**src/rtl/lms_pkg.sv**
```systemverilog
// Shared types and sizing helpers for the LMS convergence monitor.
package lms_pkg;

  typedef enum logic [1:0] {
    ACQUIRE   = 2'd0,
    LOCKING   = 2'd1,
    CONVERGED = 2'd2
  } lms_state_e;

  localparam int W1_DEF = 8;
  localparam int W2_DEF = 16;

  // Squares are 2*W2 wide; a 2^log2_win sample window needs log2_win growth bits.
  function automatic int acc_width(input int w2, input int log2_win);
    return 2 * w2 + log2_win;
  endfunction

endpackage

```
**src/rtl/lms_conv_monitor_if.sv**
```systemverilog
// Error/coefficient stream in, MSE and lock status out, for the LMS convergence monitor.
interface lms_conv_monitor_if #(
  parameter int W1 = 8,
  parameter int W2 = 16
);
  logic signed [W2-1:0]   e_in;
  logic                   e_valid;
  logic [W1-1:0]          f0_in;
  logic [W1-1:0]          f1_in;
  logic [2*W2-1:0]        thresh_lo;
  logic [2*W2-1:0]        thresh_hi;
  logic [2*W2-1:0]        mse_out;
  logic                   mse_valid;
  logic                   converged;
  logic                   lost;
  logic [W1-1:0]          f0_snap;
  logic [W1-1:0]          f1_snap;

  modport master (
    output e_in, e_valid, f0_in, f1_in, thresh_lo, thresh_hi,
    input  mse_out, mse_valid, converged, lost, f0_snap, f1_snap
  );

  modport slave (
    input  e_in, e_valid, f0_in, f1_in, thresh_lo, thresh_hi,
    output mse_out, mse_valid, converged, lost, f0_snap, f1_snap
  );
endinterface

```
**src/rtl/lms_mse_window.sv**
```systemverilog
// Two-stage windowed mean-squared error: square, then accumulate 2^LOG2_WIN valid samples.
module lms_mse_window
  import lms_pkg::*;
#(
  parameter int W2       = W2_DEF,
  parameter int LOG2_WIN = 5
) (
  input  logic                 clk,
  input  logic                 rst_n,
  input  logic                 clear,
  input  logic signed [W2-1:0] e_in,
  input  logic                 e_valid,
  output logic [2*W2-1:0]      mse_out,
  output logic                 mse_valid
);

  localparam int ACC_W = acc_width(W2, LOG2_WIN);

  logic signed [2*W2-1:0] prod;
  logic [2*W2-1:0]        sq;
  logic                   sq_v;
  logic [ACC_W-1:0]       acc;
  logic [ACC_W-1:0]       sum;
  logic [LOG2_WIN-1:0]    cnt;

  // Full-width signed product: (-2^(W2-1))^2 = 2^(2*W2-2) still fits unsigned.
  assign prod = e_in * e_in;
  assign sum  = acc + ACC_W'(sq);

  always_ff @(posedge clk or negedge rst_n) begin
    if (!rst_n) begin
      sq        <= '0;
      sq_v      <= 1'b0;
      acc       <= '0;
      cnt       <= '0;
      mse_out   <= '0;
      mse_valid <= 1'b0;
    end else begin
      mse_valid <= 1'b0;
      if (clear) begin
        sq_v <= 1'b0;
        acc  <= '0;
        cnt  <= '0;
      end else begin
        sq_v <= e_valid;
        if (e_valid) begin
          sq <= prod;
        end
        if (sq_v) begin
          if (cnt == '1) begin
            mse_out   <= sum[ACC_W-1:LOG2_WIN];
            mse_valid <= 1'b1;
            acc       <= '0;
            cnt       <= '0;
          end else begin
            acc <= sum;
            cnt <= cnt + LOG2_WIN'(1);
          end
        end
      end
    end
  end

endmodule

```
**src/rtl/lms_conv_monitor.sv**
```systemverilog
// LMS convergence monitor: windowed MSE, lock/loss hysteresis FSM, coefficient snapshot at lock.
//   state     | meaning
//   ACQUIRE   | no good windows yet, waiting for MSE < thresh_lo
//   LOCKING   | counting consecutive good windows toward LOCK_CNT
//   CONVERGED | locked; only MSE > thresh_hi drops back to ACQUIRE
module lms_conv_monitor
  import lms_pkg::*;
#(
  parameter int W1       = W1_DEF,
  parameter int W2       = W2_DEF,
  parameter int LOG2_WIN = 5,
  parameter int LOCK_CNT = 4
) (
  input  logic               clk,
  input  logic               rst_n,
  input  logic               clear,
  lms_conv_monitor_if.slave  bus
);

  localparam int LCW = $clog2(LOCK_CNT + 1);

  lms_state_e       state;
  logic [LCW-1:0]   lock_cnt;
  logic [2*W2-1:0]  mse;
  logic             mse_v;
  logic             converged;
  logic             lost;
  logic [W1-1:0]    f0_snap;
  logic [W1-1:0]    f1_snap;

  lms_mse_window #(
    .W2       (W2),
    .LOG2_WIN (LOG2_WIN)
  ) u_mse (
    .clk       (clk),
    .rst_n     (rst_n),
    .clear     (clear),
    .e_in      (bus.e_in),
    .e_valid   (bus.e_valid),
    .mse_out   (mse),
    .mse_valid (mse_v)
  );

  always_ff @(posedge clk or negedge rst_n) begin
    if (!rst_n) begin
      state     <= ACQUIRE;
      lock_cnt  <= '0;
      converged <= 1'b0;
      lost      <= 1'b0;
      f0_snap   <= '0;
      f1_snap   <= '0;
    end else begin
      lost <= 1'b0;
      if (clear) begin
        state     <= ACQUIRE;
        lock_cnt  <= '0;
        converged <= 1'b0;
      end else if (mse_v) begin
        case (state)
          ACQUIRE: begin
            if (mse < bus.thresh_lo) begin
              lock_cnt <= LCW'(1);
              if (LOCK_CNT == 1) begin
                state     <= CONVERGED;
                converged <= 1'b1;
                f0_snap   <= bus.f0_in;
                f1_snap   <= bus.f1_in;
              end else begin
                state <= LOCKING;
              end
            end
          end
          LOCKING: begin
            if (mse < bus.thresh_lo) begin
              lock_cnt <= lock_cnt + LCW'(1);
              if (lock_cnt + LCW'(1) == LCW'(LOCK_CNT)) begin
                state     <= CONVERGED;
                converged <= 1'b1;
                f0_snap   <= bus.f0_in;
                f1_snap   <= bus.f1_in;
              end
            end else begin
              state    <= ACQUIRE;
              lock_cnt <= '0;
            end
          end
          CONVERGED: begin
            // Values between the thresholds hold lock.
            if (mse > bus.thresh_hi) begin
              state     <= ACQUIRE;
              lock_cnt  <= '0;
              converged <= 1'b0;
              lost      <= 1'b1;
            end
          end
          default: begin
            state    <= ACQUIRE;
            lock_cnt <= '0;
          end
        endcase
      end
    end
  end

  assign bus.mse_out   = mse;
  assign bus.mse_valid = mse_v;
  assign bus.converged = converged;
  assign bus.lost      = lost;
  assign bus.f0_snap   = f0_snap;
  assign bus.f1_snap   = f1_snap;

endmodule

```
**src/flat_wrapper.sv**
```systemverilog
// flat-port wrapper written by rule: the top's interface ports become plain ports
module lms_conv_monitor_flat import lms_pkg::*;
#(
  parameter int W1       = W1_DEF,
  parameter int W2       = W2_DEF,
  parameter int LOG2_WIN = 5,
  parameter int LOCK_CNT = 4
)
  (clk, rst_n, clear, bus_e_in, bus_e_valid, bus_f0_in, bus_f1_in, bus_thresh_lo, bus_thresh_hi, bus_mse_out, bus_mse_valid, bus_converged, bus_lost, bus_f0_snap, bus_f1_snap);
  lms_conv_monitor_if #(.W1(W1), .W2(W2)) bus_i ();
  input  logic clk;
  input  logic rst_n;
  input  logic clear;
  input wire logic [$bits(bus_i.e_in)-1:0] bus_e_in;
  input wire logic [$bits(bus_i.e_valid)-1:0] bus_e_valid;
  input wire logic [$bits(bus_i.f0_in)-1:0] bus_f0_in;
  input wire logic [$bits(bus_i.f1_in)-1:0] bus_f1_in;
  input wire logic [$bits(bus_i.thresh_lo)-1:0] bus_thresh_lo;
  input wire logic [$bits(bus_i.thresh_hi)-1:0] bus_thresh_hi;
  output wire logic [$bits(bus_i.mse_out)-1:0] bus_mse_out;
  output wire logic [$bits(bus_i.mse_valid)-1:0] bus_mse_valid;
  output wire logic [$bits(bus_i.converged)-1:0] bus_converged;
  output wire logic [$bits(bus_i.lost)-1:0] bus_lost;
  output wire logic [$bits(bus_i.f0_snap)-1:0] bus_f0_snap;
  output wire logic [$bits(bus_i.f1_snap)-1:0] bus_f1_snap;
  assign bus_i.e_in = bus_e_in;
  assign bus_i.e_valid = bus_e_valid;
  assign bus_i.f0_in = bus_f0_in;
  assign bus_i.f1_in = bus_f1_in;
  assign bus_i.thresh_lo = bus_thresh_lo;
  assign bus_i.thresh_hi = bus_thresh_hi;
  assign bus_mse_out = bus_i.mse_out;
  assign bus_mse_valid = bus_i.mse_valid;
  assign bus_converged = bus_i.converged;
  assign bus_lost = bus_i.lost;
  assign bus_f0_snap = bus_i.f0_snap;
  assign bus_f1_snap = bus_i.f1_snap;
  lms_conv_monitor #(.W1(W1), .W2(W2), .LOG2_WIN(LOG2_WIN), .LOCK_CNT(LOCK_CNT)) u_core (.clk(clk), .rst_n(rst_n), .clear(clear), .bus(bus_i));
endmodule
```
**config.mk**
```make
export PLATFORM = asap7
export DESIGN_NAME = lms_conv_monitor_flat
export DESIGN_NICKNAME = d
export VERILOG_FILES = /design/src/rtl/lms_pkg.sv /design/src/rtl/lms_conv_monitor_if.sv /design/src/rtl/lms_mse_window.sv /design/src/rtl/lms_conv_monitor.sv /design/src/flat_wrapper.sv
export SDC_FILE = /design/constraint.sdc
export NUM_CORES = 1
export LEC_CHECK = 0
export BUFFER_PORTS_ARGS = -buffer_cell BUFx2_ASAP7_75t_R
export CORE_UTILIZATION = 50
export CORNER = BC
export DETAILED_ROUTE_END_ITERATION = 16
export HOLD_SLACK_MARGIN = 10.0
export PLACE_DENSITY_LB_ADDON = 0.15
export SKIP_LAST_GASP = 1
export SLEW_MARGIN = 20
export SYNTH_ARGS = -nofsm -noshare
export SYNTH_HDL_FRONTEND = slang
export SYNTH_SLANG_ARGS = --single-unit
```
**constraint.sdc**
```tcl
# times in ps, capacitances in fF
create_clock -name clk -period 1189 [get_ports clk]
set_clock_uncertainty 20 [all_clocks]
set_input_delay 237.8 -clock clk [delete_from_list [all_inputs] [get_ports clk]]
set_output_delay 237.8 -clock clk [all_outputs]
set_load 1 [all_outputs]
```
==> results of run 1 <==
-- synth_stat cells (all sizes together) --
cell       instances
MAJ              102
OA21              94
AO221             10
OAI21             34
AOI22              3
OA31               1
AND5               7
NAND2            100
AO222              1
OR2               62
NAND3              4
AO21             108
OR5                4
OR3               41
INV              364
OA211             19
AND3              42
OA222              3
XNOR2            178
OR4                9
AND2             160
BUF               75
XOR2              91
AOI221             2
AOI21             15
AO32               5
AO22              14
AND4               9
TIEHI              1
NOR2              64
OAI22             25
DFFASRHQN        130
FA               168
AO31               3
OA22              12
-- stage by stage --
step | instances | power (mW) | worst slack [ps] | util | hold slack, ps
2_1_floorplan | 2089 | 2.55 | 343 | - | 17.6
3_3_place_gp | 2331 | 2.70 | 287 | 0.542 | 18.7
3_5_place_dp | 2331 | 2.72 | 281 | 0.542 | 19.3
4_1_cts | 2363 | 2.96 | 340 | 0.557 | 19.7
5_1_grt | 2363 | 3.07 | 305 | 0.557 | 20.5
6_report | 2363 | 2.94 | 326 | 0.557 | 19.8
-- critical path, cell delays in order --
cell and delay [ps]:
BUFx2 36, XOR2x2 43, XOR2x2 20, AND2x2 26, OA21x2 20, AO21x1 18, NAND2x1 15, INVx1 44
FAx1 55, INVx1 15, FAx1 32, INVx1 15, FAx1 19, INVx1 14, FAx1 99, XNOR2x2 37
OR2x2 18, AO21x1 23, OA211x2 31, NOR2x1 12, AO21x1 14, OA211x2 19
-- state kept, by name, summed over array words and instances, names as in the netlist --
register / count
u_core.bus.converged: 1
u_core.lock_cnt: 3
u_core.u_mse.acc: 37
u_core.u_mse.mse_out: 32
u_core.u_mse.cnt: 5
u_core.bus.lost: 1
u_core.u_mse.sq: 31
u_core.state: 2
u_core.u_mse.mse_valid: 1
u_core.u_mse.sq_v: 1
u_core.bus.f1_snap: 8
u_core.bus.f0_snap: 8
-- kinds of logic after synthesis --
family / after synthesis / share of synthesized area
AOI/OAI and AO/OA: 349 / 0.158
xor gates and xnor gates: 269 / 0.176
adders and majority gates: 270 / 0.194
buffers and inverters: 439 / 0.0877
DFF: 130 / 0.201
other: 1 / 0.000178
and+or+nand+nor: 502 / 0.183
-- final timing paths --
path | to | cells past startpoint | startpoint
worst max register to register | u_core.u_mse.mse_out[31] | 18 | u_core.u_mse.acc[1]
min in group asynchronous | u_core.u_mse.mse_out[18] | 1 | rst_n
worst min register to register | u_core.u_mse.acc[31] | 1 | u_core.u_mse.acc[31]
worst max-delay path | u_core.u_mse.sq[31] | 22 | bus_e_in[1]
max in group asynchronous | u_core.u_mse.mse_out[1] | 2 | rst_n
worst min-delay path | u_core.u_mse.acc[31] | 1 | u_core.u_mse.acc[31]
-- power by group through the flow --
stage / Combinational (mW) / Sequential (mW) / Clock (mW)
after detailed placement: 2.47 / 0.248 / 0
after global placement: 2.46 / 0.247 / 0
final: 2.46 / 0.245 / 0.234
after CTS: 2.47 / 0.246 / 0.237
after floorplan: 2.31 / 0.236 / 0
after global routing: 2.57 / 0.249 / 0.243
-- final cells by class --
class                   instances  area (um^2)
clock buffers                  20         5.89
fillers                      2606          214
inverters                     364         15.9
flip-flops and latches        130         49.3
tie cells                     130         5.69
well taps                     162         4.72
multi-input cells            1390          175
clock inverters                12         1.34
repair buffers                155         11.4
-- routing by layer --
metal	vias to the layer above	global-route usage	share of wire
M1	6168	-	-
M3	733	0.205	0.51
M6	0	0	0
M2	9538	0.239	0.40
M5	0	0.0189	0.019
M4	83	0.0145	0.071
M7	-	0	0
==> metrics.txt, run 1 <==
status=finished clean; synth unique cells=between 40 and 50; diode count=0; most common cell after layout, fill and taps aside=INVx1; worst-margin pin slew=~230 ps; Layout Area Growth over Synthesis=9.52%; Setup TNS=0 ps; Int Power=approximately 1.6 mW; first-pass GRT wire length=between 7 and 8 mm; clk buf depth=2; DIE WIDTH=between 20 and 25 um; root buffer cell=BUFx8; Area contributors post-synth=DFFASRHQNx1, FAx1, XNOR2x2, INVx1, XOR2x2; clock-pin slew on the worst setup and hold paths=roughly 9.6 ps; I/O pins=about 150; M4 wire len=331 um; post-synthesis register bit count=130; Final Cell Area=approximately 270 um^2; Clock power frac=0.080; f_max=approximately 1200 MHz; synthesized area=~250 um^2; Via Count=approximately 17000; M3 Routed Length=roughly 2.4 mm; post-synthesis sequential area ratio=0.201; Initial Util=0.508; FF-to-FF setup slack=roughly 680 ps; share of the synthesized area in the top cell type=0.201; wl on M2=between 1.5 and 2 mm; logic gate share of total power=0.837; H-tree Lvls=4; syn_area_per_cell=~0.13 um^2; GPL Wtd Cong=between 0.5 and 0.6; Final Max Tran Viols=0; Die H=around 24 um; DRT Pass-1 Iters=4; postcts setup bufs=0; # port buffers=150; largest net degree at the start of global routing=73; Post-CTS Hold Buffers=0; Power Density=~11000 nW/um^2; CTS tree=built; post-route ant nets=0; Worst slew margin=0.281; Hold WC Path Type=reg2reg; DRT Wirelength=~4.6 mm; CTS resizes=0; total clock sinks=130; Reg power frac=0.083; Yosys warnings=1; fin crit share=0.726; final setup fails=0; share of layout cells above drive strength 1=0.414; Core Region=between 400 and 500 um^2; CTS Buf Count=17; Overflow after GRT=0; critical path class=in2reg; crit path time final=863 ps; NetSw=approximately 1.3 mW; critical path endpoint category=register; Post-DP Area=about 260 um^2; Worst Path Required=around 1200 ps; detailed placement HPWL=around 3.8 mm; Worst Path Arrival=882 ps; crit start category=primary input; Peak VDD IR=about 5.7 mV; Fin. Hold Viols=0; RSZ-0062 raised after global routing=false; vias in the first global route=approximately 16000; drc violations=0; Leakage=180 nW; Worst Path Max Fanout=28; max-cap violations=0; die area=just under 600 um^2; vias per cell=6.99; NumNets Final=2456; Clk Latency, worst-skew pair=63 ps; Total Routing Usage GR=0.0980; WL per Instance=1.96 um; iteration-0 DRC count of the detailed router=a little over 300; Synth area leader=DFFASRHQNx1; Syn Inst Count=just under 2000; row count=81; Switching Share=0.441; most frequent cells in the layout=INVx1, XNOR2x2, FAx1
Power figures use the tool's default switching activity.
==> inputs of run 2 (changes only) <==
==> constraint.sdc (replaced) <==
# times in ps, capacitances in fF
create_clock -name clk -period 710 [get_ports clk]
set_clock_uncertainty 20 [all_clocks]
set_input_delay 142 -clock clk [delete_from_list [all_inputs] [get_ports clk]]
set_output_delay 142 -clock clk [all_outputs]
set_load 1 [all_outputs]
==> run 2 against run 1 <==
  * Utilization is 1.6 points higher
  * Clock power is 71% higher
  * Critical path depth is 3 lower
  * Sequential power is 68% higher
  * Non-clock buffer count is 80 higher
  * Die area stayed put
  * Total power is 74% higher
  * Critical path type unchanged
==> metrics.txt, run 2 (synthesis results as in run 1) <==
status=finished clean; I/O pins=151 (unchanged); vias in the first global route=15807 (+1.9%); Core Region=483 um^2 (unchanged); post-route ant nets=0 (unchanged); DRT Pass-1 Iters=4 (unchanged); max-cap violations=0 (unchanged); Clk Latency, worst-skew pair=59 ps (-4 ps); vias per cell=6.84 (-2.2%); crit path time final=between 600 and 700 ps; fin crit share=0.963; crit start category=primary input; Worst Path Max Fanout=12 (-57%); Final Max Tran Viols=0 (unchanged); root buffer cell=BUFx8; CP max stage cell=FAx1; CTS Buf Count=17 (unchanged); largest registers=u_core.u_mse.acc (37), u_core.u_mse.mse_out (32), u_core.u_mse.sq (31); Worst Path Required=728 ps (-480 ps); share of layout cells above drive strength 1=0.435 (+0.0216); Worst Path Arrival=702 ps (-181 ps); Peak VDD IR=8.37 mV (+48%); Via Count=16678 (+0.94%); postcts setup bufs=0 (unchanged); H-tree Lvls=4 (unchanged); RSZ-0062 raised after global routing=false; CTS resizes=0 (unchanged); Largest register FFs=37 (unchanged); clock-pin slew on the worst setup and hold paths=9 ps (about the same); NumNets Final=2536 (+3.3%); DIE WIDTH=24.2 um (unchanged); row count=81 (unchanged); Die H=24.2 um (unchanged); clk buf depth=2 (unchanged); total clock sinks=130 (unchanged); critical path endpoint category=register; final setup fails=0 (unchanged); CTS tree=built; WL per Instance=1.86 um (-5.2%); Fin Hold WS=19.2 ps (-0.527 ps); most frequent cells in the layout=INVx1, XNOR2x2, FAx1; most common cell after layout, fill and taps aside=INVx1; crit-path max cell delay=62 ps (-37 ps); critical path class=in2reg; Initial Util=0.508 (unchanged); iteration-0 DRC count of the detailed router=436 (+40%); Power Density=18500 nW/um^2 (+69%); diode count=0 (unchanged); Worst slew margin=0.333 (+0.0516); f_max=about 1500 MHz; first-pass GRT wire length=7.56 mm (-1.2%); # port buffers=150 (unchanged); DRT Wirelength=4.54 mm (-2.1%); cell mode on critical path=FAx1; Leakage=186 nW (+3.6%); Total Routing Usage GR=0.0962 (-0.00188); worst-margin pin slew=213 ps (-16.5 ps); post-place setup slack=-31.4 ps (-312 ps); Layout Area Growth over Synthesis=12.7%; worst setup margin=26.3 ps (-300 ps); detailed placement HPWL=3.88 mm (+1.3%); Post-CTS Hold Buffers=0 (unchanged); drc violations=0 (unchanged); cells along the critical path=BUFx2 -> BUFx3 -> AND2x2 -> INVx1 -> FAx1 -> FAx1 -> FAx1 -> FAx1 -> INVx1 -> FAx1 -> INVx1 -> FAx1 -> XOR2x2 -> NAND2x1 -> OR3x1 -> AO21x1 -> AND3x2 -> OA211x2 -> AOI221x1; die area=584 um^2 (unchanged); Hold WC Path Type=reg2reg; largest register by flop count=u_core.u_mse.acc; largest net degree at the start of global routing=84 (+15%); GPL Wtd Cong=0.554 (-0.68%); Overflow after GRT=0 (unchanged); Fin. Hold Viols=0 (unchanged)
-- run 2: path summary, 6_finish.rpt --
path	to	slack [ps]	cells past startpoint	startpoint
worst max-delay path	u_core.u_mse.sq[29]	26	19	bus_e_in[10]
max in group asynchronous	u_core.u_mse.sq[19]	464	2	rst_n
worst min-delay path	u_core.u_mse.acc[31]	19	1	u_core.u_mse.acc[31]
min in group asynchronous	u_core.bus.f1_snap[3]	87	1	rst_n
worst min register to register	u_core.u_mse.acc[31]	19	1	u_core.u_mse.acc[31]
worst max register to register	u_core.u_mse.mse_out[31]	208	18	u_core.u_mse.acc[1]
-- run 2: power by group --
group          internal (mW)  switching (mW)  leakage, nW
registers              0.319          0.0926         14.9
logic                   2.35            1.96          165
clock network          0.278           0.123         6.99
total                   2.95            2.17          186
-- run 2: per-layer routing --
layer / vias to the layer above / global-route usage / routed length, um
M1: 6324 / - / -
M2: 9545 / 0.237 / 1840
M3: 736 / 0.200 / 2300
M4: 73 / 0.0117 / 307
M5: 0 / 0.0187 / 92
M6: 0 / 0 / 0
M7: - / 0 / 0
-- run 2: area by class of cell --
type                    instances  area, um^2
clock buffers                  27        6.98
clock inverters                 2       0.160
fillers                      2599         206
inverters                     364        15.9
multi-input cells            1390         175
flip-flops and latches        130        49.3
well taps                     162        4.72
tie cells                     130        5.69
repair buffers                235        19.0
-- run 2: stage by stage --
step	utilization	std cells	setup TNS [ps]	total power, mW	cell area [um^2]
finish	0.572	2440	0	5.12	277
global route	0.572	2440	0	5.33	277
CTS	0.572	2440	0	5.15	277
detailed placement	0.558	2411	-164	4.74	269
global placement	0.558	2411	-105	4.71	269
floorplan	-	2089	0	4.27	253
-- run 2: critical path, delay by kind of cell --
| family | cells | cell delay, ps |
|---|---|---|
| buffers and inverters | 5 | 88 |
| xor gates and xnor gates | 1 | 39 |
| and+or+nand+nor | 4 | 75 |
| adders and majority gates | 6 | 301 |
| AOI/OAI and AO/OA | 3 | 50 |
==> inputs of run 3 (changes only) <==
--- a/config.mk
+++ b/config.mk
@@ -6,7 +6,7 @@
 export NUM_CORES = 1
 export LEC_CHECK = 0
 export BUFFER_PORTS_ARGS = -buffer_cell BUFx2_ASAP7_75t_R
-export CORE_UTILIZATION = 50
+export CORE_UTILIZATION = 47
 export CORNER = BC
 export DETAILED_ROUTE_END_ITERATION = 16
 export HOLD_SLACK_MARGIN = 10.0
@@ -15,4 +15,6 @@
 export SLEW_MARGIN = 20
 export SYNTH_ARGS = -nofsm -noshare
 export SYNTH_HDL_FRONTEND = slang
+export SYNTH_HIERARCHICAL = 1
+export SYNTH_MINIMUM_KEEP_SIZE = 0
 export SYNTH_SLANG_ARGS = --single-unit
==> run 3 against run 2 <==
  * Clock-buffer cell count shrank 4
  * Routed wire length is 5.5% higher
  * Global-route usage is 0.28 points lower
  * Final cell count rose by 8.2%
  * Maximum frequency about the same
  * Combinational power grew 6.0%
  * Final area increased by 6.7%
==> metrics.txt, run 3 <==
I/O pins=151 (unchanged); crit-path max cell delay=59 ps (-3 ps); top cells by count, synth=INVx1, AND2x2, XNOR2x2; wl on M2=1.99 mm (+7.8%); vias per cell=6.71 (-1.8%); Hold WC Path Type=reg2reg; detailed placement HPWL=4.13 mm (+6.5%); Initial Util=0.477 (-0.0308); iteration-0 DRC count of the detailed router=424 (-2.8%); Post-CTS Hold Buffers=0 (unchanged); CP max stage cell=FAx1; fin crit share=0.963 (about the same); R2R depth=16 (-2); largest net degree at the start of global routing=73 (-13%); Overflow after GRT=0 (unchanged); RSZ-0062 raised after global routing=false; Fin Hold WS=18.9 ps (-0.337 ps); Worst Path Arrival=704 ps (+3 ps); Largest register FFs=37 (unchanged); Post-DP Area=287 um^2 (+6.7%); clk buf depth=2 (unchanged); max-cap violations=0 (unchanged); share of layout cells above drive strength 1=0.479 (+0.0433); Power Density=18100 nW/um^2 (-2.1%); DRT Pass-1 Iters=4 (unchanged); Layout Area Growth over Synthesis=16.3%; Hold Crit Depth=1 (unchanged); NumNets Final=2715 (+7.1%); final design utilization=0.555 (-0.0175); drc violations=0 (unchanged); H-tree Lvls=4 (unchanged); register area=49.3 um^2 (unchanged); Hold Startpoint=u_core/u_mse/mse_out[30]; first-pass GRT wire length=8.04 mm (+6.3%); crit start category=primary input; Final Max Tran Viols=0 (unchanged); CTS Buf Count=17 (unchanged); Yosys warnings=34 (+33); Peak VDD IR=10.4 mV (+24%); post-synthesis sequential area ratio=0.194 (-0.00661); Total Routing Usage GR=0.0934 (-0.00280); status=finished clean; WL per Instance=1.82 um (-2.4%); Area contributors post-synth=DFFASRHQNx1, FAx1, XNOR2x2, INVx1, AND2x2; Worst Path Required=730 ps (+2 ps); post-route ant nets=0 (unchanged); crit path time final=684 ps (+0.323 ps); M4 wire len=297 um (-3.3%); share of the synthesized area in the top cell type=0.194 (-0.00661); clock-pin slew on the worst setup and hold paths=9 ps (about the same); Synth area leader=DFFASRHQNx1; diode count=0 (unchanged); # port buffers=150 (unchanged); Die H=25.2 um (+4.5%); largest register by flop count=u_core/u_mse/acc; R2R Path Start=u_core/u_mse/sq[5]; critical path class=in2reg; fill count=2890 (+11%); RR Endpoint=u_core/u_mse/mse_out[31]; largest registers=u_core/u_mse/acc (37), u_core/u_mse/mse_out (32), u_core/u_mse/sq (31); total clock sinks=130 (unchanged); DIE WIDTH=25.2 um (+4.5%); Crit path buffers/inverters=7 (+2); DRT Wirelength=4.79 mm (+5.5%); f_max=1460 MHz (about the same); Via Count=17716 (+6.2%); Worst slew margin=0.385 (+0.0520); post-synthesis xor/xnor area fraction=0.188 (+0.0114); area share of and/or/nand/nor cells after synthesis=0.187 (+0.00357); top_reg_cell synth=DFFASRHQNx1; worst-margin pin slew=197 ps (-16.7 ps); critical path endpoint category=register; Final Cell Area=295 um^2 (+6.7%); complex-gate fraction of the synthesized area=0.159 (+0.000952); Worst Path Max Fanout=9 (-3); GPL Wtd Cong=0.591 (+6.7%); synthesized area=254 um^2 (+3.4%); largest family of logic cells by synthesized area=XOR/XNOR gates; synth unique cells=50 (+14%); postcts setup bufs=0 (unchanged); Hold EP=u_core/u_mse/mse_out[30]; M3 Routed Length=2.42 mm (+5.2%); area of the multi-input gates=181 um^2 (+3.9%); Leakage=201 nW (+7.9%); Crit path max-delay family=adder cells; Clk Latency, worst-skew pair=61 ps (+2 ps); Fin. Hold Viols=0 (unchanged); post-place setup slack=-31.4 ps (-0.00830 ps); die area=637 um^2 (+9.2%); CTS resizes=0 (unchanged); worst setup margin=26.0 ps (-0.323 ps); FF-to-FF setup slack=260 ps (+52 ps); syn_area_per_cell=0.124 um^2 (-0.60%); Syn Inst Count=2039 (+4.0%); final setup fails=0 (unchanged); row count=85 (+4.9%); root buffer cell=BUFx8; Core Region=532 um^2 (+10%); Adder-Cell Fraction of Synth Area=0.181 (-0.0136); post-synthesis register bit count=130 (unchanged); Setup TNS=0 ps (unchanged); most frequent cells in the layout=INVx1, XNOR2x2, AND2x2; CTS tree=built; most frequent cell after synthesis=INVx1; most common cell after layout, fill and taps aside=INVx1; Async SR Flop Fraction=1.00 (unchanged); vias in the first global route=16803 (+6.3%)
-- run 3: logic make-up (layout without fill, tap and decap cells) --
group | after synthesis | after routing
AO/OA/AOI/OAI | 350 | 350
XOR/XNOR | 296 | 296
adder cells (fa/ha/maj) | 261 | 261
buffers and inverters | 475 | 777
flip-flops | 130 | 130
other | 2 | 130
AND/OR/NAND/NOR | 525 | 525
-- run 3: area by class of cell --
type | count | share of cell area
tie cells | 130 | 0.0193
clock inverters | 9 | 0.00351
inverters | 399 | 0.0592
multi-input cells | 1432 | 0.615
clock buffers | 23 | 0.0214
flip-flops and latches | 130 | 0.167
well taps | 170 | 0.0168
repair buffers | 346 | 0.0978
-- run 3: stage by stage --
step                      power, mW  std cells
after global placement         4.95       2606
after global routing           5.58       2639
after floorplan                4.18       2167
after CTS                      5.38       2638
after detailed placement       4.98       2606
final                          5.34       2639
-- run 3: power by group --
| part | switching (mW) | total (mW) | internal [mW] |
|---|---|---|---|
| registers | 0.0856 | 0.383 | 0.298 |
| clock network | 0.137 | 0.396 | 0.259 |
| logic | 1.93 | 4.57 | 2.63 |
-- run 3: worst max-delay path by stage --
stage                      from             endpoint  depth (start not counted)
floorplan           bus_e_in[2]  u_core/u_mse/sq[30]                         22
global placement    bus_e_in[2]  u_core/u_mse/sq[30]                         25
detailed placement  bus_e_in[2]  u_core/u_mse/sq[30]                         25
CTS                 bus_e_in[2]  u_core/u_mse/sq[30]                         25
global route        bus_e_in[2]  u_core/u_mse/sq[30]                         25
finish              bus_e_in[2]  u_core/u_mse/sq[30]                         25
-- run 3: per-layer routing --
layer	up-vias	global-route usage	share of wire
M1	6819	-	-
M3	726	0.192	0.50
M6	0	0	0
M7	-	0	0
M2	10099	0.229	0.41
M4	72	0.0141	0.062
M5	0	0.0182	0.018
